The PDK used here is IHP SG13G2 with a modified .lib file: the timing, capacitance and power values were changed, while the .lef, .gds and wire RC files are unchanged. All results below are for the modified .lib, and differ from what the original PDK gives.

--- config.mk ---
export PLATFORM = ihp-sg13g2
export DESIGN_NAME = tdc_tx_sched
export DESIGN_NICKNAME = d
export VERILOG_FILES = /design/src/rtl/tdc_pkg.sv /design/src/rtl/tdc_rr_pick.sv /design/src/rtl/tdc_tx_sched.sv
export SDC_FILE = /design/constraint.sdc
export NUM_CORES = 1
export LEC_CHECK = 0
export BUFFER_PORTS_ARGS = -buffer_cell sg13g2_buf_2
export CORE_UTILIZATION = 25
export CTS_CLUSTER_DIAMETER = 30
export DETAILED_ROUTE_END_ITERATION = 7
export LIB_FILES = /design/modified/sg13g2_stdcell_typ_1p20V_25C.lib
export SLEW_MARGIN = 0
export SYNTH_ARGS = -nofsm -noshare
export SYNTH_HDL_FRONTEND = slang
export SYNTH_SLANG_ARGS = --single-unit
--- constraint.sdc ---
create_clock -name clk -period 0.9 [get_ports clk]
set_input_delay 0.09 -clock clk [delete_from_list [all_inputs] [get_ports clk]]
set_output_delay 0.09 -clock clk [all_outputs]
set_load 0.02 [all_outputs]
--- src/rtl/tdc_pkg.sv ---
// rtl/tdc_pkg.sv - shared constants and FSM state type for the TDC result scheduler
package tdc_pkg;

   localparam int TDC_DATA_W     = 40;
   localparam int TDC_NUM_CH_MAX = 16;
   localparam int TDC_TAG_W      = 4;

   typedef enum logic [1:0] {
      ST_IDLE      = 2'd0,
      ST_LAUNCH    = 2'd1,
      ST_WAIT_BUSY = 2'd2,
      ST_WAIT_DONE = 2'd3
   } tdc_state_e;

endpackage

--- src/rtl/tdc_rr_pick.sv ---
// rtl/tdc_rr_pick.sv - combinational round-robin picker: first request after the last grant
module tdc_rr_pick #(
   parameter int NUM_CH = 4,
   parameter int IDX_W  = $clog2(NUM_CH)
) (
   input  logic [NUM_CH-1:0] req_i,
   input  logic [IDX_W-1:0]  last_i,
   output logic [NUM_CH-1:0] grant_o,
   output logic [IDX_W-1:0]  idx_o,
   output logic              valid_o
);

   logic [IDX_W-1:0] cand;

   // scan from last+1 around the ring; the first requester found wins
   always_comb begin
      grant_o = '0;
      idx_o   = '0;
      valid_o = 1'b0;
      cand    = '0;
      for (int k = 1; k <= NUM_CH; k++) begin
         cand = IDX_W'((int'(last_i) + k) % NUM_CH);
         if (!valid_o && req_i[cand]) begin
            valid_o       = 1'b1;
            grant_o[cand] = 1'b1;
            idx_o         = cand;
         end
      end
   end

endmodule

--- src/rtl/tdc_tx_sched.sv ---
// rtl/tdc_tx_sched.sv - per-channel result holding and round-robin UART launch; TDC_TX_SCHED_TAG_EN tags tx_data with the channel
module tdc_tx_sched
   import tdc_pkg::*;
#(
   parameter int NUM_CH = 4,
   parameter int DATA_W = TDC_DATA_W
) (
   input  logic                     clk,
   input  logic                     rst_n,
   input  logic [NUM_CH*DATA_W-1:0] ch_data,
   input  logic [NUM_CH-1:0]        ch_valid,
   output logic [DATA_W-1:0]        tx_data,
   output logic                     tx_valid,
   input  logic                     tx_busy,
   output logic [NUM_CH-1:0]        ch_pending,
   output logic [NUM_CH-1:0]        ch_overflow,
   input  logic                     overflow_clr
);

   localparam int IDX_W = $clog2(NUM_CH);

   tdc_state_e        state_q, state_d;
   logic [DATA_W-1:0] hold_q [NUM_CH];
   logic [NUM_CH-1:0] pending_q, pending_d;
   logic [NUM_CH-1:0] overflow_q, overflow_d;
   logic [IDX_W-1:0]  last_q;
   logic [DATA_W-1:0] tx_data_q, tx_data_d;
   logic              tx_valid_q;
   logic [NUM_CH-1:0] grant_vec;
   logic [IDX_W-1:0]  grant_idx;
   logic              grant_any;
   logic              grant_fire;

   tdc_rr_pick #(
      .NUM_CH (NUM_CH),
      .IDX_W  (IDX_W)
   ) u_pick (
      .req_i   (pending_q),
      .last_i  (last_q),
      .grant_o (grant_vec),
      .idx_o   (grant_idx),
      .valid_o (grant_any)
   );

   // transfer sequencing: grant only from IDLE with the transmitter free, then track its busy pulse
   always_comb begin
      state_d    = state_q;
      grant_fire = 1'b0;
      unique case (state_q)
         ST_IDLE: begin
            if (grant_any && !tx_busy) begin
               grant_fire = 1'b1;
               state_d    = ST_LAUNCH;
            end
         end
         ST_LAUNCH:    state_d = ST_WAIT_BUSY;
         ST_WAIT_BUSY: if (tx_busy)  state_d = ST_WAIT_DONE;
         ST_WAIT_DONE: if (!tx_busy) state_d = ST_IDLE;
         default:      state_d = ST_IDLE;
      endcase
   end

   // pending/overflow bookkeeping; a fresh strobe re-arms pending even on its grant cycle, and a set beats the clear
   always_comb begin
      pending_d  = pending_q;
      overflow_d = overflow_q;
      if (overflow_clr) overflow_d = '0;
      if (grant_fire)   pending_d  = pending_q & ~grant_vec;
      for (int i = 0; i < NUM_CH; i++) begin
         if (ch_valid[i]) begin
            pending_d[i] = 1'b1;
            if (pending_q[i] && !(grant_fire && grant_vec[i])) overflow_d[i] = 1'b1;
         end
      end
   end

   // outgoing payload taken from the granted holding register, optionally tagged with the channel number
   always_comb begin
      tx_data_d = hold_q[grant_idx];
`ifdef TDC_TX_SCHED_TAG_EN
      tx_data_d[DATA_W-1 -: TDC_TAG_W] = TDC_TAG_W'(grant_idx);
`endif
   end

   // FSM state register
   always_ff @(posedge clk or negedge rst_n) begin
      if (!rst_n) state_q <= ST_IDLE;
      else        state_q <= state_d;
   end

   // holding registers always keep the newest result of each channel
   always_ff @(posedge clk or negedge rst_n) begin
      if (!rst_n) begin
         for (int i = 0; i < NUM_CH; i++) hold_q[i] <= '0;
      end else begin
         for (int i = 0; i < NUM_CH; i++)
            if (ch_valid[i]) hold_q[i] <= ch_data[i*DATA_W +: DATA_W];
      end
   end

   // flags, grant pointer and transmitter-side registers
   always_ff @(posedge clk or negedge rst_n) begin
      if (!rst_n) begin
         pending_q  <= '0;
         overflow_q <= '0;
         last_q     <= IDX_W'(NUM_CH - 1);
         tx_data_q  <= '0;
         tx_valid_q <= 1'b0;
      end else begin
         pending_q  <= pending_d;
         overflow_q <= overflow_d;
         tx_valid_q <= grant_fire;
         if (grant_fire) begin
            last_q    <= grant_idx;
            tx_data_q <= tx_data_d;
         end
      end
   end

   assign tx_data     = tx_data_q;
   assign tx_valid    = tx_valid_q;
   assign ch_pending  = pending_q;
   assign ch_overflow = overflow_q;

endmodule
--- ihp-sg13g2_excerpts/config.mk ---
# Some lines of ihp-sg13g2/config.mk
# A value set with ?= is a default, which the design's own settings replace.
export DONT_USE_CELLS += \
sg13g2_lgcp_1 \
sg13g2_sighold \
sg13g2_slgcp_1 \
sg13g2_dfrbp_2
export MIN_ROUTING_LAYER    ?= Metal2
export MAX_ROUTING_LAYER    ?= Metal5
--- ihp-sg13g2_excerpts/tech.lef ---
# Some lines of ihp-sg13g2/lef/sg13g2_tech.lef
LAYER Metal1
  TYPE ROUTING ;
  DIRECTION HORIZONTAL ;
  PITCH 0.42 ;
  WIDTH 0.16 ;
END Metal1
LAYER Metal2
  TYPE ROUTING ;
  DIRECTION VERTICAL ;
  PITCH 0.48 ;
  WIDTH 0.20 ;
END Metal2
LAYER Metal3
  TYPE ROUTING ;
  DIRECTION HORIZONTAL ;
  PITCH 0.42 ;
  WIDTH 0.20 ;
END Metal3
LAYER Metal4
  TYPE ROUTING ;
  DIRECTION VERTICAL ;
  PITCH 0.48 ;
  WIDTH 0.20 ;
END Metal4
LAYER Metal5
  TYPE ROUTING ;
  DIRECTION HORIZONTAL ;
  PITCH 0.42 ;
  WIDTH 0.20 ;
END Metal5
# Some lines of ihp-sg13g2/lef/sg13g2_stdcell.lef
SITE CoreSite
  CLASS CORE ;
  SIZE 0.48 BY 3.78 ;
END CoreSite
--- ihp-sg13g2_excerpts/setRC.tcl ---
# Some lines of ihp-sg13g2/setRC.tcl
# kohm/um and pF/um, for estimates until the routed wires are extracted.
set_layer_rc -layer Metal2 -resistance 2.53519E-03 -capacitance 1.69121E-04
set_layer_rc -layer Metal3 -resistance 1.54329E-03 -capacitance 1.82832E-04
set_layer_rc -layer Metal4 -resistance 6.31424E-04 -capacitance 1.66454E-04
set_layer_rc -layer Metal5 -resistance 6.84051E-04 -capacitance 8.57431E-05
set_wire_rc -signal -resistance 2.07259E-03 -capacitance 1.73072E-04
set_wire_rc -clock -resistance 2.48603E-03 -capacitance 1.44812E-04
--- ihp-sg13g2_excerpts/modified/cells.lib ---
/* modified .lib (not the original values) */
/* Excerpt of the modified library that the flow read. Cells: for some kinds of gate, the type with
   the most instances after synthesis (run 1). Some cells of the worst setup path after synthesis
   (run 1) are included. Some of that path's arcs have their delay table, with only the index points
   near the path's slews and loads. Further tables are examples, with their first few index points
   only. Everything else is left out. */
/* /design/modified/sg13g2_stdcell_typ_1p20V_25C.lib (modified) */
library (sg13g2_stdcell_typ_1p20V_25C) {
  delay_model : table_lookup;
  capacitive_load_unit (1,pf);
  leakage_power_unit : "1pW";
  time_unit : "1ns";
  voltage_unit : "1V";
  input_threshold_pct_fall : 50;
  input_threshold_pct_rise : 50;
  nom_voltage : 1.2;
  output_threshold_pct_fall : 50;
  output_threshold_pct_rise : 50;
  slew_lower_threshold_pct_fall : 20;
  slew_lower_threshold_pct_rise : 20;
  slew_upper_threshold_pct_fall : 80;
  slew_upper_threshold_pct_rise : 80;
  power_lut_template (POWER_7x7ds1) {
    variable_1 : input_transition_time;
    variable_2 : total_output_net_capacitance;
  }
  lu_table_template (TIMING_DELAY_7x7ds1) {
    variable_1 : input_net_transition;
    variable_2 : total_output_net_capacitance;
  }
  power_lut_template (passive_POWER_7x1ds1) {
    variable_1 : input_transition_time;
  }
  cell (sg13g2_a22oi_1) {
    area : 10.8486;
    cell_leakage_power : 73.5985;
    pin (Y) {
      direction : "output";
      function : "!((A1*A2)+(B1*B2))";
      max_capacitance : 0.3;
      timing () {
        related_pin : "A1";
        timing_sense : negative_unate;
        timing_type : combinational;
        cell_rise (TIMING_DELAY_7x7ds1) {
          index_1 ("0.0186, 0.0966, 0.174");
          index_2 ("0.001, 0.0234");
          values ( \
            "0.0448825, 0.154006", \
            "0.0680832, 0.18165", \
            "0.0818799, 0.204661" \
          );
        }
      }
    }
    pin (A1) {
      direction : "input";
      capacitance : 0.00307257;
      rise_capacitance : 0.00304976;
      fall_capacitance : 0.00309538;
    }
    pin (A2) {
      direction : "input";
      capacitance : 0.00306473;
      rise_capacitance : 0.00311559;
      fall_capacitance : 0.00301389;
    }
    pin (B1) {
      direction : "input";
      capacitance : 0.00300749;
      rise_capacitance : 0.0031433;
      fall_capacitance : 0.00287169;
    }
    pin (B2) {
      direction : "input";
      capacitance : 0.00298524;
      rise_capacitance : 0.003048;
      fall_capacitance : 0.00292248;
    }
  }
  cell (sg13g2_and2_1) {
    area : 9.072;
    cell_leakage_power : 112.84;
    pin (X) {
      direction : "output";
      function : "(A*B)";
      max_capacitance : 0.3;
      timing () {
        related_pin : "B";
        timing_sense : positive_unate;
        timing_type : combinational;
        cell_rise (TIMING_DELAY_7x7ds1) {
          index_1 ("0.0186, 0.0966");
          index_2 ("0.001, 0.0234");
          values ( \
            "0.0744076, 0.146692", \
            "0.106871, 0.179985" \
          );
        }
      }
    }
    pin (A) {
      direction : "input";
      capacitance : 0.00266969;
      rise_capacitance : 0.00267159;
      fall_capacitance : 0.00266778;
    }
    pin (B) {
      direction : "input";
      capacitance : 0.00266293;
      rise_capacitance : 0.00271897;
      fall_capacitance : 0.00260688;
    }
  }
  cell (sg13g2_buf_1) {
    area : 7.2576;
    cell_leakage_power : 50.7458;
    pin (X) {
      direction : "output";
      function : "A";
      max_capacitance : 0.3;
    }
    pin (A) {
      direction : "input";
      capacitance : 0.00156174;
      rise_capacitance : 0.00158198;
      fall_capacitance : 0.00154149;
    }
  }
  cell (sg13g2_buf_8) {
    area : 23.5872;
    pin (X) {
      direction : "output";
      function : "A";
      max_capacitance : 2.4;
      timing () {
        related_pin : "A";
        timing_sense : positive_unate;
        timing_type : combinational;
        cell_rise (TIMING_DELAY_7x7ds1) {
          index_1 ("0.0186, 0.0966, 0.174");
          index_2 ("0.001, 0.1872");
          values ( \
            "0.0318461, 0.0733653", \
            "0.0533967, 0.0955861", \
            "0.0674173, 0.110726" \
          );
        }
      }
    }
    pin (A) {
      direction : "input";
      capacitance : 0.00591039;
      rise_capacitance : 0.00600911;
      fall_capacitance : 0.00581168;
    }
  }
  cell (sg13g2_dfrbpq_1) {
    area : 48.9888;
    cell_leakage_power : 367.572;
    pin (Q) {
      direction : "output";
      function : "IQ";
      max_capacitance : 0.3;
      timing () {
        related_pin : "CLK";
        timing_sense : non_unate;
        timing_type : rising_edge;
        cell_rise (TIMING_DELAY_7x7ds1) {
          index_1 ("0.0186, 0.0966");
          index_2 ("0.0234, 0.039, 0.0648");
          values ( \
            "0.128502, 0.153626, 0.19531", \
            "0.150627, 0.175818, 0.217295" \
          );
        }
      }
    }
    pin (CLK) {
      direction : "input";
      capacitance : 0.00221574;
      rise_capacitance : 0.00237548;
      fall_capacitance : 0.00202938;
      internal_power () {
        rise_power (passive_POWER_7x1ds1) {
          index_1 ("0.0186, 0.0966");
          values ( \
            "0.0166807, 0.0160974" \
          );
        }
      }
    }
    pin (D) {
      direction : "input";
      capacitance : 0.0011357;
      rise_capacitance : 0.00112762;
      fall_capacitance : 0.00114378;
    }
    pin (RESET_B) {
      direction : "input";
      capacitance : 0.00406933;
      rise_capacitance : 0.00407727;
      fall_capacitance : 0.0040627;
    }
    ff (IQ,IQN) {
      clear : "RESET_B'";
      clocked_on : "CLK";
      next_state : "D";
    }
  }
  cell (sg13g2_inv_1) {
    area : 5.4432;
    cell_leakage_power : 48.5125;
    pin (Y) {
      direction : "output";
      function : "!(A)";
      max_capacitance : 0.3;
      timing () {
        related_pin : "A";
        timing_sense : negative_unate;
        timing_type : combinational;
        cell_rise (TIMING_DELAY_7x7ds1) {
          index_1 ("0.0186, 0.0966");
          index_2 ("0.001, 0.0234");
          values ( \
            "0.0129558, 0.053485", \
            "0.025095, 0.0802488" \
          );
        }
      }
    }
    pin (A) {
      direction : "input";
      capacitance : 0.00223661;
      rise_capacitance : 0.00227698;
      fall_capacitance : 0.00219625;
    }
  }
  cell (sg13g2_mux2_1) {
    area : 18.144;
    cell_leakage_power : 115.779;
    pin (X) {
      direction : "output";
      function : "(!S*A0)+(S*A1)";
      max_capacitance : 0.3;
      timing () {
        related_pin : "A0";
        timing_sense : positive_unate;
        timing_type : combinational;
        cell_rise (TIMING_DELAY_7x7ds1) {
          index_1 ("0.0186, 0.0966");
          index_2 ("0.001, 0.0234");
          values ( \
            "0.043547, 0.0824729", \
            "0.0631221, 0.102231" \
          );
        }
      }
      internal_power () {
        related_pin : "S";
        rise_power (POWER_7x7ds1) {
          index_1 ("0.0186, 0.0966");
          index_2 ("0.001, 0.0234");
          values ( \
            "0.0106198, 0.0110651", \
            "0.010513, 0.0109357" \
          );
        }
      }
    }
    pin (A0) {
      direction : "input";
      capacitance : 0.002002;
      rise_capacitance : 0.00203257;
      fall_capacitance : 0.00197142;
    }
    pin (A1) {
      direction : "input";
      capacitance : 0.00207692;
      rise_capacitance : 0.00210737;
      fall_capacitance : 0.00204647;
    }
    pin (S) {
      direction : "input";
      capacitance : 0.00363622;
      rise_capacitance : 0.00366954;
      fall_capacitance : 0.0036029;
    }
  }
  cell (sg13g2_nand2_1) {
    area : 7.2576;
    cell_leakage_power : 50.3723;
    pin (Y) {
      direction : "output";
      function : "!(A*B)";
      max_capacitance : 0.3;
      timing () {
        related_pin : "A";
        timing_sense : negative_unate;
        timing_type : combinational;
        cell_rise (TIMING_DELAY_7x7ds1) {
          index_1 ("0.0186, 0.0966");
          index_2 ("0.001, 0.0234, 0.039");
          values ( \
            "0.0131764, 0.050379, 0.0754557", \
            "0.0253492, 0.0751175, 0.101089" \
          );
        }
        cell_fall (TIMING_DELAY_7x7ds1) {
          index_1 ("0.0186, 0.0966, 0.174");
          index_2 ("0.001, 0.0234");
          values ( \
            "0.0174866, 0.0720024", \
            "0.0307001, 0.0960474", \
            "0.0381482, 0.116695" \
          );
        }
      }
      internal_power () {
        related_pin : "B";
        rise_power (POWER_7x7ds1) {
          index_1 ("0.0186, 0.0966");
          index_2 ("0.001, 0.0234, 0.039");
          values ( \
            "0.00205242, 0.00220766, 0.00218169", \
            "0.00189191, 0.00206443, 0.00206989" \
          );
        }
      }
    }
    pin (A) {
      direction : "input";
      capacitance : 0.00204901;
      rise_capacitance : 0.00207862;
      fall_capacitance : 0.0020194;
    }
    pin (B) {
      direction : "input";
      capacitance : 0.00211447;
      rise_capacitance : 0.00219818;
      fall_capacitance : 0.00203074;
    }
  }
  cell (sg13g2_nor2_2) {
    area : 10.8864;
    cell_leakage_power : 112.785;
    pin (Y) {
      direction : "output";
      function : "!(A+B)";
      max_capacitance : 0.3;
    }
    pin (A) {
      direction : "input";
      capacitance : 0.00487479;
      rise_capacitance : 0.00483638;
      fall_capacitance : 0.00491319;
    }
    pin (B) {
      direction : "input";
      capacitance : 0.00470763;
      rise_capacitance : 0.00483094;
      fall_capacitance : 0.00458431;
    }
  }
  cell (sg13g2_nor3_2) {
    area : 16.3296;
    pin (Y) {
      direction : "output";
      function : "!(A+B+C)";
      max_capacitance : 0.6;
      timing () {
        related_pin : "C";
        timing_sense : negative_unate;
        timing_type : combinational;
        cell_fall (TIMING_DELAY_7x7ds1) {
          index_1 ("0.0186, 0.0966, 0.174");
          index_2 ("0.001, 0.0468");
          values ( \
            "0.0232307, 0.0795411", \
            "0.0459939, 0.128749", \
            "0.057654, 0.165569" \
          );
        }
      }
    }
    pin (A) {
      direction : "input";
      capacitance : 0.00483814;
      rise_capacitance : 0.00478288;
      fall_capacitance : 0.00489339;
    }
    pin (B) {
      direction : "input";
      capacitance : 0.00483151;
      rise_capacitance : 0.00483013;
      fall_capacitance : 0.00483289;
    }
    pin (C) {
      direction : "input";
      capacitance : 0.00468035;
      rise_capacitance : 0.00482425;
      fall_capacitance : 0.00453645;
    }
  }
  cell (sg13g2_o21ai_1) {
    area : 9.072;
    cell_leakage_power : 74.7176;
    pin (Y) {
      direction : "output";
      function : "!((A1+A2)*B1)";
      max_capacitance : 0.3;
      timing () {
        related_pin : "A1";
        timing_sense : negative_unate;
        timing_type : combinational;
        cell_rise (TIMING_DELAY_7x7ds1) {
          index_1 ("0.0186, 0.0966");
          index_2 ("0.001, 0.0234");
          values ( \
            "0.0407733, 0.136412", \
            "0.0581625, 0.15618" \
          );
        }
      }
    }
    pin (A1) {
      direction : "input";
      capacitance : 0.00313554;
      rise_capacitance : 0.00322169;
      fall_capacitance : 0.0030494;
    }
    pin (A2) {
      direction : "input";
      capacitance : 0.00310676;
      rise_capacitance : 0.00328061;
      fall_capacitance : 0.0029329;
    }
    pin (B1) {
      direction : "input";
      capacitance : 0.00298496;
      rise_capacitance : 0.00306865;
      fall_capacitance : 0.00290127;
    }
  }
  cell (sg13g2_or2_1) {
    area : 9.072;
    cell_leakage_power : 102.257;
    pin (X) {
      direction : "output";
      function : "(A+B)";
      max_capacitance : 0.3;
      timing () {
        related_pin : "A";
        timing_sense : positive_unate;
        timing_type : combinational;
        cell_rise (TIMING_DELAY_7x7ds1) {
          index_1 ("0.0186, 0.0966, 0.174");
          index_2 ("0.001, 0.0234, 0.039");
          values ( \
            "0.0315654, 0.068511, 0.0928334", \
            "0.052377, 0.0896157, 0.113968", \
            "0.0657983, 0.103524, 0.127853" \
          );
        }
      }
    }
    pin (A) {
      direction : "input";
      capacitance : 0.00187625;
      rise_capacitance : 0.00186907;
      fall_capacitance : 0.00188342;
    }
    pin (B) {
      direction : "input";
      capacitance : 0.00174581;
      rise_capacitance : 0.00178521;
      fall_capacitance : 0.00170641;
    }
  }
}
The following results are with the modified .lib, not the original.
# After elaboration in Yosys (flattened, before gate mapping)
# Index checks and enable logic that the tools add are counted.
[op_classes]
n_addsub = 4
order_cmp = 9
eq_ne = 6
muxes = 51
bitwise_logic = 6
n_reduce_logical = 30
[op_table]
columns = ["cell", "count"]
rows = [
  ["binary-select mux 40 bit (select 2 bit)", 1],
  ["two-way mux 40 bit", 2],
  ["two-way mux 1 bit", 26],
  ["two-way mux 4 bit", 6],
  ["logical AND 1 bit", 16],
  ["two-way mux 2 bit", 7],
  ["less-than comparator 2 x 3 -> 1 bit (second input constant)", 4],
  ["OR 4 bit", 3],
  ["binary-select mux 1 bit (select 2 bit)", 4],
  ["demux 1 bit (select 2 bit)", 4],
  [">= comparator 2 x 1 -> 1 bit (second input constant)", 4],
  ["logical NOT 1 bit", 8],
  ["one-hot mux 2 bit (4 select lines)", 1],
  ["nonzero test 2 bit", 4],
  ["inequality test 2 bit (second input constant)", 3],
  ["adder 2 x 1 -> 2 bit (second input constant)", 2],
  ["adder 2 bit (second input constant)", 2],
  ["AND 4 bit", 1],
  ["== test 2 bit (second input constant)", 2],
  ["NOT 4 bit", 1],
  [">= comparator 3 bit (second input constant)", 1],
  ["NOT 2 -> 3 bit", 1],
  ["AND reduction 3 bit", 1],
  ["== test 2 x 1 -> 1 bit (second input constant)", 1],
  ["logical NOT 2 bit", 1],
]
[word_totals]
register_bits = 213
in_bits = 168
out_inout_bits = 49
word_cells = 119

# Depth between registers and ports, before layout
# Gate-level depths: netlist (run 1).
[depth]
ltp_word = 21
ltp_mapped = 10
mapped_depth_nobuf = 7

# By module
# From an unflattened synthesis (run 1), not the netlist that was laid out.
[unflattened]
cells_unflattened = 562
area_unflattened_um2 = 16656.2
[modules_own_cells]
columns = ["module", "n_inst", "cells_per_inst", "area_each_um2"]
rows = [
  ["tdc_tx_sched", 1, 525, 16224.4],
  ["tdc_rr_pick", 1, 37, 431.8],
]

# Worst setup path before layout (run 1)
# Ideal clock, no wire load.
[synth_path]
kind = "flip-flop to flip-flop"
from = "reg pending_q[3], in the netlist ch_pending[3]"
to = "reg tx_data_q[39], in the netlist tx_data[39]"
setup_ns = 0.066
arrival_ns = 0.655
setup_slack_ns = 0.179
path_stages_with_launch = 10
n_path_buf = 3
synth_period_minus_slack_ns = 0.721
cell_sequence = "dfrbpq_1 -> buf_8 -> and2_1 -> nor3_2 -> nor3_2 -> and2_1 -> buf_2 -> buf_8 -> nand2_1 -> nand2_1"
[synth_via]
elab_chain_len = 16
word_cells_on_any_way = 29
classes_between = "mux (21); bitwise (1); reduce/logical (7)"
[synth_rtl]
columns = ["element", "line_no", "text"]
rows = [
  ["from (decl)", "tdc_tx_sched.sv:24", "logic [NUM_CH-1:0] pending_q, pending_d;"],
  ["from (signal assigned)", "tdc_tx_sched.sv:110", "pending_q <= pending_d;"],
  ["binary-select mux 1 bit (select 2 bit)", "tdc_rr_pick.sv:23", "if (!valid_o && req_i[cand]) begin"],
  ["two-way mux 1 bit (implied by the code)", "tdc_rr_pick.sv:23", ""],
  ["two-way mux 1 bit", "tdc_rr_pick.sv:23", ""],
  ["logical NOT 1 bit", "tdc_rr_pick.sv:23", ""],
  ["logical AND 1 bit", "tdc_rr_pick.sv:23", ""],
  ["two-way mux 1 bit", "tdc_rr_pick.sv:23", ""],
  ["logical NOT 1 bit", "tdc_rr_pick.sv:23", ""],
  ["logical AND 1 bit", "tdc_rr_pick.sv:23", ""],
  ["two-way mux 1 bit", "tdc_rr_pick.sv:23", ""],
  ["logical NOT 1 bit", "tdc_rr_pick.sv:23", ""],
  ["logical AND 1 bit", "tdc_rr_pick.sv:23", ""],
  ["two-way mux 2 bit", "tdc_rr_pick.sv:23", ""],
  ["NOT 2 -> 3 bit (implied by the code)", "tdc_tx_sched.sv:79", "tx_data_d = hold_q[grant_idx];"],
  ["binary-select mux 40 bit (select 2 bit)", "tdc_tx_sched.sv:79", ""],
  ["two-way mux 40 bit (implied by the code) (2 in series)", "tdc_tx_sched.sv:79", ""],
  ["to (signal assigned)", "tdc_tx_sched.sv:115", "tx_data_q <= tx_data_d;"],
  ["to (decl)", "tdc_tx_sched.sv:27", "logic [DATA_W-1:0] tx_data_q, tx_data_d;"],
]
# Parallel ways exist; a longest one is shown, timed or not. The select of a mux whose other input is x is not followed.
# A chain may end at the register's enable or synchronous reset.

# Final worst setup path (run 1)
[layout_path]
from = "reg pending_q[3], in the netlist ch_pending[3]"
to = "reg tx_data_q[0], in the netlist tx_data[0]"
# The elaborated chain is that of the path after synthesis.

# Cells and area after synthesis (run 1), for the excerpt's cell types
[synth_cell_usage]
columns = ["cell", "count", "area_um2"]
rows = [
  ["mux2_1", 241, 4372.7],
  ["dfrbpq_1", 213, 10434.6],
  ["nand2_1", 85, 616.9],
  ["a22oi_1", 42, 455.6],
  ["buf_1", 29, 210.5],
  ["buf_8", 10, 235.9],
  ["o21ai_1", 8, 72.6],
  ["inv_1", 7, 38.1],
  ["nor2_2", 3, 32.7],
  ["nor3_2", 2, 32.7],
  ["and2_1", 2, 18.1],
  ["or2_1", 2, 18.1],
  ["types not in the excerpt (12)", 35, 379.2],
  ["total", 679, 16917.7],
]

# Slew, load and delay along the worst setup path after synthesis (run 1)
# Ideal clock, no wire load.
[synth_launch]
kind = "flip-flop to flip-flop"
launch_clk_at_ns = 0.0000
[synth_arcs]
columns = ["cell", "arc", "edges", "input_slew_ns", "fanout", "load_pF", "arc_delay_ns"]
rows = [
  ["dfrbpq_1", "CLK -> Q", "rise -> rise", 0.0000, 2, 0.0260, 0.1274],
  ["buf_8", "A -> X", "rise -> rise", 0.0659, 7, 0.0167, 0.0484],
  ["and2_1", "B -> X", "rise -> rise", 0.0138, 3, 0.0100, 0.1014],
  ["nor3_2", "C -> Y", "rise -> fall", 0.0561, 1, 0.0048, 0.0399],
  ["nor3_2", "B -> Y", "fall -> rise", 0.0348, 2, 0.0076, 0.1051],
  ["and2_1", "B -> X", "rise -> rise", 0.0898, 1, 0.0018, 0.1068],
  ["buf_2", "A -> X", "rise -> rise", 0.0248, 4, 0.0240, 0.0538],
  ["buf_8", "A -> X", "rise -> rise", 0.0342, 10, 0.0208, 0.0406],
  ["nand2_1", "A -> Y", "rise -> fall", 0.0140, 1, 0.0020, 0.0192],
  ["nand2_1", "A -> Y", "fall -> rise", 0.0137, 1, 0.0011, 0.0126],
]
[synth_capture]
arrival_ns = 0.6553
required_time_ns = 0.8341
setup_slack_ns = 0.1788

The following results are with the modified .lib, not the original.
==> impl_metrics.yaml, run 1 <==
status:
  outcome: "finished, violations left"
  violations: "fanout limit"
finish:
  final_cell_mix: "buf_2, mux2_1, dfrbpq_1"
  area_growth_pct: 51.2
  fillers: 3884
  drive_above_1_share_pct: 29.9
  antenna_cells: 0
  layout_commonest_cell: "buf_2"
  nets: 1345
power:
  peakVddDrop_mv: 19.4
  p_leak_uw: 2.10
  power_density_nw_per_um2: 2000
sta:
  hold_violations: 0
  timing.setup.tns_ns: 0
  finalCritPeriodShare_pct: 95.0
  setup_viol: 0
  min_period_ns: 0.855
  max_freq_ghz: 1.17
  fin_worst_skew_ns: 0.00317
  setup_ws_ns: 0.0453
  slew_viol_final: 0
  fanout_violations: 1
  max_slew_margin_pct: 93.3
  tightestPinTransition_ns: 0.168
logic_synthesis:
  syn_inst: 679
  syn_area_um2: 16900
  yosysSeqAreaShare_pct: 61.7
  syn_area_per_cell_um2: 24.9
  ys_ff_latch: 213
  yosysWarningCount: 1
  syn_nets: 847
  ys_types: 24
placed_design:
  portBuffers: 216
  place_hpwl_mm: 31.0
  gp_congestion: 0.519
  place_ws_ns: 0.0212
die:
  dieWidth_um: 295
  rows: 68
  coreArea_um2: 66700
  initial_core_util_pct: 25.3
  pin_count: 217
  taps: 0
  dieArea_um2: 87100
  die_h_um: 295
global_routing:
  groute.usage.overall_pct: 6.24
  grt_pass1_vias: 7770
  antenna_found_initial: 0
  grt_pass1_wl_mm: 60.3
  grt_max_degree: 17
  grt_overflow: 0
clock_network:
  cts_tree: "done"
  htreeDepth: 4
  cts_buffers: 78
  path_clk_slew_ns: 0.01
  clk_path_buf_depth: 3
  clk_latency_ns: 0.18
  clockRootBuffer: "buf_8"
  cts_sinks: 213
setup_path:
  crit_path_start_kind: "register"
  r2r_slack_ns: 0.05
  crit_path_end_kind: "register"
  crit_slowest_cell: "dfrbpq_1"
  crit_family: "simple AND/OR/NAND/NOR gates"
  worst-path-buf-inv: 3
  cp.arrival_ns: 0.96
  cp.required_ns: 1.01
  cpMostUsedCell: "buf_2"
  path_max_fanout: 8
  critPathKind: "register to register"
  cp_cell_sequence: "and2_2 -> or3_1 -> a21oi_2 -> buf_2 -> buf_2 -> buf_4 -> mux2_1 -> a22oi_1 -> nand2_1"
  critPathMaxStageDelay_ns: 0.12
routing:
  num_vias: 7016
  via_per_inst: 5.79
  drtIter0Drc: 330
  drc: 0
  avgRoutedWirePerCell_um: 34.7
  drt-total-wl_mm: 42.1
  antenna_left: 0
  firstDrtPassIters: 4
run:
  max-cap-violations: 0
worst_hold_path:
  hold_class: "primary input to register"
## cells in the mapped netlist (all sizes together)
cell type | n | area [µm²]
dfrbpq | 213 | 10400
nand2 | 85 | 617
or3 | 1 | 12.7
nor2 | 6 | 54.4
or2 | 2 | 18.1
nor2b | 2 | 18.1
and2 | 2 | 18.1
inv | 7 | 38.1
a22oi | 42 | 456
o21ai | 8 | 72.6
buf | 48 | 564
a221oi | 1 | 14.5
and3 | 1 | 12.7
nand2b | 5 | 45.4
nand3 | 2 | 18.1
a21oi | 4 | 36.3
nor3 | 4 | 50.8
mux2 | 241 | 4370
a21o | 5 | 63.5
## per-layer routing
metal | up-vias | track usage (%) | wire length, µm
Metal1 | 3639 | - | -
Metal2 | 3258 | 15.5 | 22900
Metal3 | 119 | 9.86 | 18300
Metal4 | 0 | 0.138 | 879
Metal5 | - | 0 | 0
## worst paths after layout
| path | to | cells past startpoint | from |
|---|---|---|---|
| max reg2reg | tx_data[0] | 9 | ch_pending[3] |
| min reg2reg | ch_overflow[0] | 2 | ch_overflow[0] |
| min | hold_q[111] | 2 | ch_data[71] |
| max in group asynchronous | hold_q[137] | 4 | rst_n |
| max | tx_data[0] | 9 | ch_pending[3] |
| min in group asynchronous | hold_q[49] | 1 | rst_n |
## sequential cells by signal, indices dropped and copies added, names as in the netlist
name	flops
hold_q	160
tx_data	40
ch_overflow	4
ch_pending	4
last_q	2
state_q	2
tx_valid	1
## per-stage QoR
stage / instances / instance area, µm² / util (%) / hold slack (ns) / total power, µW
global placement: 957 / 19200 / 28.7 / 0.153 / 29800
global route: 1212 / 25600 / 38.3 / -0.000215 / 52500
finish: 1212 / 25600 / 38.3 / 0.0196 / 51100
CTS: 1197 / 25300 / 38.0 / 0.000124 / 51200
floorplan: 679 / 16900 / - / 0.136 / 27500
detailed placement: 957 / 19200 / 28.7 / 0.155 / 29800
## area by class of cell
type                    count  area (µm²)  area share, %
flip-flops and latches    213       10400           40.8
multi-input cells         411        5900           23.1
repair buffers            466        5070           19.8
clock buffers              92        3980           15.5
clock inverters            23         161          0.631
inverters                   7        38.1          0.149
## timing repair
| action | in CTS | in global routing |
|---|---|---|
| endpoints found under the hold margin | 125 | 11 |
| endpoints found under the setup margin | 0 | 36 |
| gates resized for setup | 0 | 11 |
| hold buffers | 125 | 11 |
| setup buffers | 0 | 4 |
## power breakdown
part	switching (µW)	internal [µW]
logic	2870	4550
clock network	3650	17200
registers	572	22300
total	7100	44000
## logic make-up (layout without fill, tap and decap cells)
kind of cell	Yosys count	after routing	share of synthesized area (%)
multiplexers	241	241	25.8
AO/OA/AOI/OAI	60	60	3.80
flip-flops	213	213	61.7
AND/OR/NAND/NOR	110	110	5.12
buffers and inverters	55	588	3.56
Power figures use the tool's default switching activity.
==> inputs of run 2 (changes only) <==
--- a/config.mk
+++ b/config.mk
@@ -5,8 +5,10 @@
 export SDC_FILE = /design/constraint.sdc
 export NUM_CORES = 1
 export LEC_CHECK = 0
+export ABC_CLOCK_PERIOD_IN_PS = 900
 export BUFFER_PORTS_ARGS = -buffer_cell sg13g2_buf_2
-export CORE_UTILIZATION = 25
+export CORE_MARGIN = 20
+export CORE_UTILIZATION = 40
 export CTS_CLUSTER_DIAMETER = 30
 export DETAILED_ROUTE_END_ITERATION = 7
 export LIB_FILES = /design/modified/sg13g2_stdcell_typ_1p20V_25C.lib
The following results are with the modified .lib, not the original.
==> run 2 against run 1 <==
Compared with the run above: the run still ends with fanout limit unresolved; first-iteration DRC count fell by 33%; clock power down 4%; clock skew about the same; largest cell class unchanged; highest routed layer unchanged.
==> impl_metrics.yaml, run 2 (synthesis gave the netlist of run 1 again) <==
status:
  outcome: "finished, violations left"
  violations: "fanout limit"
setup_path:
  critPathMaxStageDelay_ns: 0.13
  r2r_slack_ns: 0.06
  cpMostUsedCell: "nor3_2"
  path_max_fanout: 6
  cp.required_ns: 1.00
  cp_cell_sequence: "and2_1 -> nor3_2 -> nor3_2 -> nor2_2 -> buf_2 -> buf_1 -> a22oi_1 -> nand2_1"
  crit_path_start_kind: "register"
  reg2regPathDepth: 8
  crit_slowest_cell: "and2_1"
  crit_path_end_kind: "register"
  worstReg2RegStart: "ch_pending[3]"
  critPathKind: "register to register"
  cp.arrival_ns: 0.94
  r2r-end: "tx_data[30]"
finish:
  regMostFlops: "hold_q"
  area_growth_pct: 45.1
  layout_commonest_cell: "buf_2"
  final_cell_area_um2: 24600
  final_cell_mix: "buf_2, mux2_1, dfrbpq_1"
  largest_reg_flops: 160
  drive_above_1_share_pct: 30.0
  antenna_cells: 0
  nets: 1288
  post-route-util_pct: 59.7
placed_design:
  portBuffers: 216
  post_dp_cell_area_um2: 19200
  place_ws_ns: 0.0707
  place_hpwl_mm: 28.4
  gp_congestion: 0.577
clock_network:
  cts_sinks: 213
  path_clk_slew_ns: 0.01
  cts_tree: "done"
  clk_path_buf_depth: 3
  cts_buffers: 74
  clk_latency_ns: 0.17
  clockRootBuffer: "buf_8"
  postCtsSetupBuffers: 0
  htreeDepth: 4
power:
  peakVddDrop_mv: 28.6
  p_leak_uw: 0.912
  power_density_nw_per_um2: 2040
sta:
  setup_ws_ns: 0.0608
  finalCritPeriodShare_pct: 93.2
  setup_viol: 0
  slew_viol_final: 0
  timing.setup.tns_ns: 0
  max_freq_ghz: 1.19
  tightestPinTransition_ns: 0.161
  min_period_ns: 0.839
  rsz0062_at_grt: "false"
  fanout_violations: 1
  hold_slack_ns: 0.0208
  hold_violations: 0
  max_slew_margin_pct: 93.6
  fin_worst_skew_ns: 0.00316
routing:
  firstDrtPassIters: 4
  drtIter0Drc: 222
  avgRoutedWirePerCell_um: 33.1
  metal3WireLength_mm: 17.7
  drt-total-wl_mm: 38.4
  antenna_left: 0
  drc: 0
  num_vias: 6639
  metal2Wirelength_mm: 20.3
  wl_metal4_um: 308
  via_per_inst: 5.72
die:
  rows: 53
  dieArea_um2: 60400
  coreArea_um2: 41200
  taps: 0
  dieWidth_um: 246
  die_h_um: 246
  initial_core_util_pct: 41.1
  pin_count: 217
run:
  max-cap-violations: 0
global_routing:
  grt_max_degree: 17
  grt_pass1_wl_mm: 56.5
  grt_overflow: 0
  antenna_found_initial: 0
  groute.usage.overall_pct: 8.33
  grt_pass1_vias: 7384
worst_hold_path:
  hp-start: "ch_data[25]"
  hold_class: "primary input to register"
  min_to: "hold_q[145]"
  hold_depth: 2
==> run 2: changes by cell type in the layout (fill, tap and decap cells not counted), moves of 5 or more <==
cell and change:
buf_1 +5, buf_8 -5, dlygate4sd3_1 -54, inv_1 +7
==> run 2: worst max path at each step <==
| stage | startpoint | to | slack (ns) | depth (start not counted) |
|---|---|---|---|---|
| after floorplan | ch_pending[3] | tx_data[39] | 0.18 | 9 |
| after global placement | last_q[0] | tx_data[30] | 0.1 | 8 |
| after detailed placement | ch_pending[3] | tx_data[30] | 0.07 | 8 |
| after CTS | ch_pending[3] | tx_data[27] | 0.06 | 8 |
| after global routing | ch_pending[3] | tx_data[30] | 0.0003 | 8 |
| final | ch_pending[3] | tx_data[30] | 0.06 | 8 |
==> run 2: where the power goes <==
group	switching [µW]	internal, µW
clock	3570	16500
combinational	2740	4310
sequential	577	22300
total	6880	43100
==> run 2: layout make-up <==
| type | instances | area [µm²] |
|---|---|---|
| Clock inverter | 30 | 196 |
| Clock buffer | 86 | 3810 |
| Fill cell | 1960 | 16600 |
| Multi-Input combinational cell | 411 | 5890 |
| Sequential cell | 213 | 10400 |
| Timing Repair Buffer | 413 | 4180 |
| Inverter | 7 | 38.1 |
==> run 2: repair_timing <==
item                                   CTS  global route
resized for setup                        0             1
endpoints found under the hold margin   55            27
setup endpoints to repair                0            11
hold buffers                            55            27
==> run 2: metrics by stage <==
| stage | cells | power [µW] |
|---|---|---|
| detailed placement | 962 | 29700 |
| finish | 1160 | 50000 |
| floorplan | 679 | 27500 |
| global route | 1160 | 51200 |
| CTS | 1133 | 50000 |
| global placement | 962 | 29700 |
==> run 2: critical path: cells and delay by family, from the launching register on <==
family / cells / cell delay (ns)
flops: 1 / 0.12
buf+inv: 2 / 0.15
compound gates: 1 / 0.08
simple gates: 5 / 0.43
==> run 2: routing by layer <==
| layer | global-route usage [%] | share of wire, % |
|---|---|---|
| Metal3 | 13.9 | 46 |
| Metal5 | 0 | 0 |
| Metal4 | 0 | 0.80 |
| Metal2 | 20.1 | 53 |
==> inputs of run 3 (changes only) <==
--- a/config.mk
+++ b/config.mk
@@ -5,7 +5,7 @@
 export SDC_FILE = /design/constraint.sdc
 export NUM_CORES = 1
 export LEC_CHECK = 0
-export ABC_CLOCK_PERIOD_IN_PS = 900
+export ABC_CLOCK_PERIOD_IN_PS = 850
 export BUFFER_PORTS_ARGS = -buffer_cell sg13g2_buf_2
 export CORE_MARGIN = 20
 export CORE_UTILIZATION = 40
==> constraint.sdc (replaced) <==
create_clock -name clk -period 0.85 [get_ports clk]
set_input_delay 0.085 -clock clk [delete_from_list [all_inputs] [get_ports clk]]
set_output_delay 0.085 -clock clk [all_outputs]
set_load 0.02 [all_outputs]
The following results are with the modified .lib, not the original.
==> run 3 against run 2 <==
Compared with the run above: the flow still finishes with violations (fanout limit); die area is the same; combinational power grew 8.4%; register-to-register slack is essentially flat.
==> impl_metrics.yaml, run 3 (synthesis gave the netlist of run 1 again) <==
die:
  dieArea_um2: 60400
  rows: 53
  dieWidth_um: 246
  die_h_um: 246
  coreArea_um2: 41200
  taps: 0
  initial_core_util_pct: 41.1
  pin_count: 217
routing:
  num_vias: 6771
  metal3WireLength_mm: 17.8
  antenna_left: 0
  drt-total-wl_mm: 38.6
  avgRoutedWirePerCell_um: 32.5
  via_per_inst: 5.70
  drtIter0Drc: 227
  firstDrtPassIters: 4
  drc: 0
  metal2Wirelength_mm: 20.3
  wl_metal4_um: 440
finish:
  final_cells: 1187
  multiInputGateArea_um2: 5910
  fillers: 1906
  layout_commonest_cell: "buf_2"
  area_growth_pct: 48.4
  final_cell_mix: "buf_2, mux2_1, dfrbpq_1"
  antenna_cells: 0
  drive_above_1_share_pct: 31.1
  nets: 1315
  largest_reg_flops: 160
  ff_latch_area_um2: 10400
  regMostFlops: "hold_q"
setup_path:
  cp.required_ns: 0.95
  crit_path_end_kind: "register"
  crit_path_start_kind: "register"
  critPathKind: "register to register"
  cp.arrival_ns: 0.89
  path_max_fanout: 8
clock_network:
  htreeDepth: 4
  clk_latency_ns: 0.17
  cts_buffers: 76
  path_clk_slew_ns: 0.01
  clockRootBuffer: "buf_8"
  cts_sinks: 213
  cts_tree: "done"
  clk_path_buf_depth: 3
placed_design:
  gp_congestion: 0.572
  dp.cells: 963
  place_hpwl_mm: 28.4
  portBuffers: 216
sta:
  fin_worst_skew_ns: 0.00467
  tightestPinTransition_ns: 0.194
  fanout_violations: 1
  hold_slack_ns: 0.0168
  max_freq_ghz: 1.27
  setup_viol: 0
  max_slew_margin_pct: 92.3
  slew_viol_final: 0
  timing.setup.tns_ns: 0
  hold_violations: 0
  min_period_ns: 0.789
  finalCritPeriodShare_pct: 92.8
power:
  power_density_nw_per_um2: 2150
  peakVddDrop_mv: 31.1
  p_total_uw: 53900
  p_leak_uw: 0.889
run:
  max-cap-violations: 0
status:
  violations: "fanout limit"
  outcome: "finished, violations left"
global_routing:
  grt_overflow: 0
  grt_pass1_vias: 7694
  grt_max_degree: 17
  antenna_found_initial: 0
  groute.usage.overall_pct: 8.36
  grt_pass1_wl_mm: 57.3
worst_hold_path:
  hold_class: "primary input to register"
==> run 3: where the power goes <==
group	total (µW)	internal (µW)	switching [µW]
clock network	22000	18100	3870
registers	24200	23600	630
logic	7640	4760	2880
==> run 3: layout make-up <==
type                    instances  area share [%]
repair buffers                438            18.2
multi-input cells             411            23.5
inverters                       7           0.152
clock inverters                27           0.759
flip-flops and latches        213            41.6
clock buffers                  91            15.7
==> run 3: path summary, 6_finish.rpt <==
check                                     from  slack, ns             end  depth (start not counted)
worst min register to register  ch_overflow[1]       0.16  ch_overflow[1]                          2
min in group asynchronous                rst_n       0.12      hold_q[14]                          2
worst min-delay path               ch_data[61]       0.02     hold_q[101]                          2
worst max-delay path             ch_pending[1]       0.06     tx_data[31]                          9
worst max register to register   ch_pending[1]       0.06     tx_data[31]                          9
max in group asynchronous                rst_n       0.48     hold_q[100]                          4
==> run 3: worst max-delay path, stage by stage, from the launching register on <==
cell and delay (ns):
dfrbpq_1 0.11, buf_2 0.06, and3_1 0.10, nor3_2 0.11, buf_1 0.06, nor2_2 0.03
buf_1 0.05, buf_1 0.08, a22oi_1 0.08, nand2_1 0.03
==> run 3: timing repair <==
item,4_1_cts,5_1_grt
hold buffers,69,33
setup buffers,2,4
pin swaps,1,3
resized for setup,2,16
endpoints found under the hold margin,69,33
endpoints found under the setup margin,23,39
==> run 3: stage by stage <==
step / util, % / cell area [µm²] / worst slack, ns
CTS: 59.5 / 24500 / 0.00403
floorplan: - / 16900 / 0.129
detailed placement: 46.7 / 19200 / -0.0478
global route: 61.0 / 25100 / -0.00720
finish: 61.0 / 25100 / 0.0612
global placement: 46.7 / 19200 / 0.00293
==> run 3: layer usage <==
metal / share of wire [%] / up-vias / track usage [%]
Metal5: 0 / - / 0
Metal2: 53 / 3145 / 19.8
Metal4: 1.1 / 0 / 0
Metal3: 46 / 53 / 14.2
Metal1: - / 3573 / -
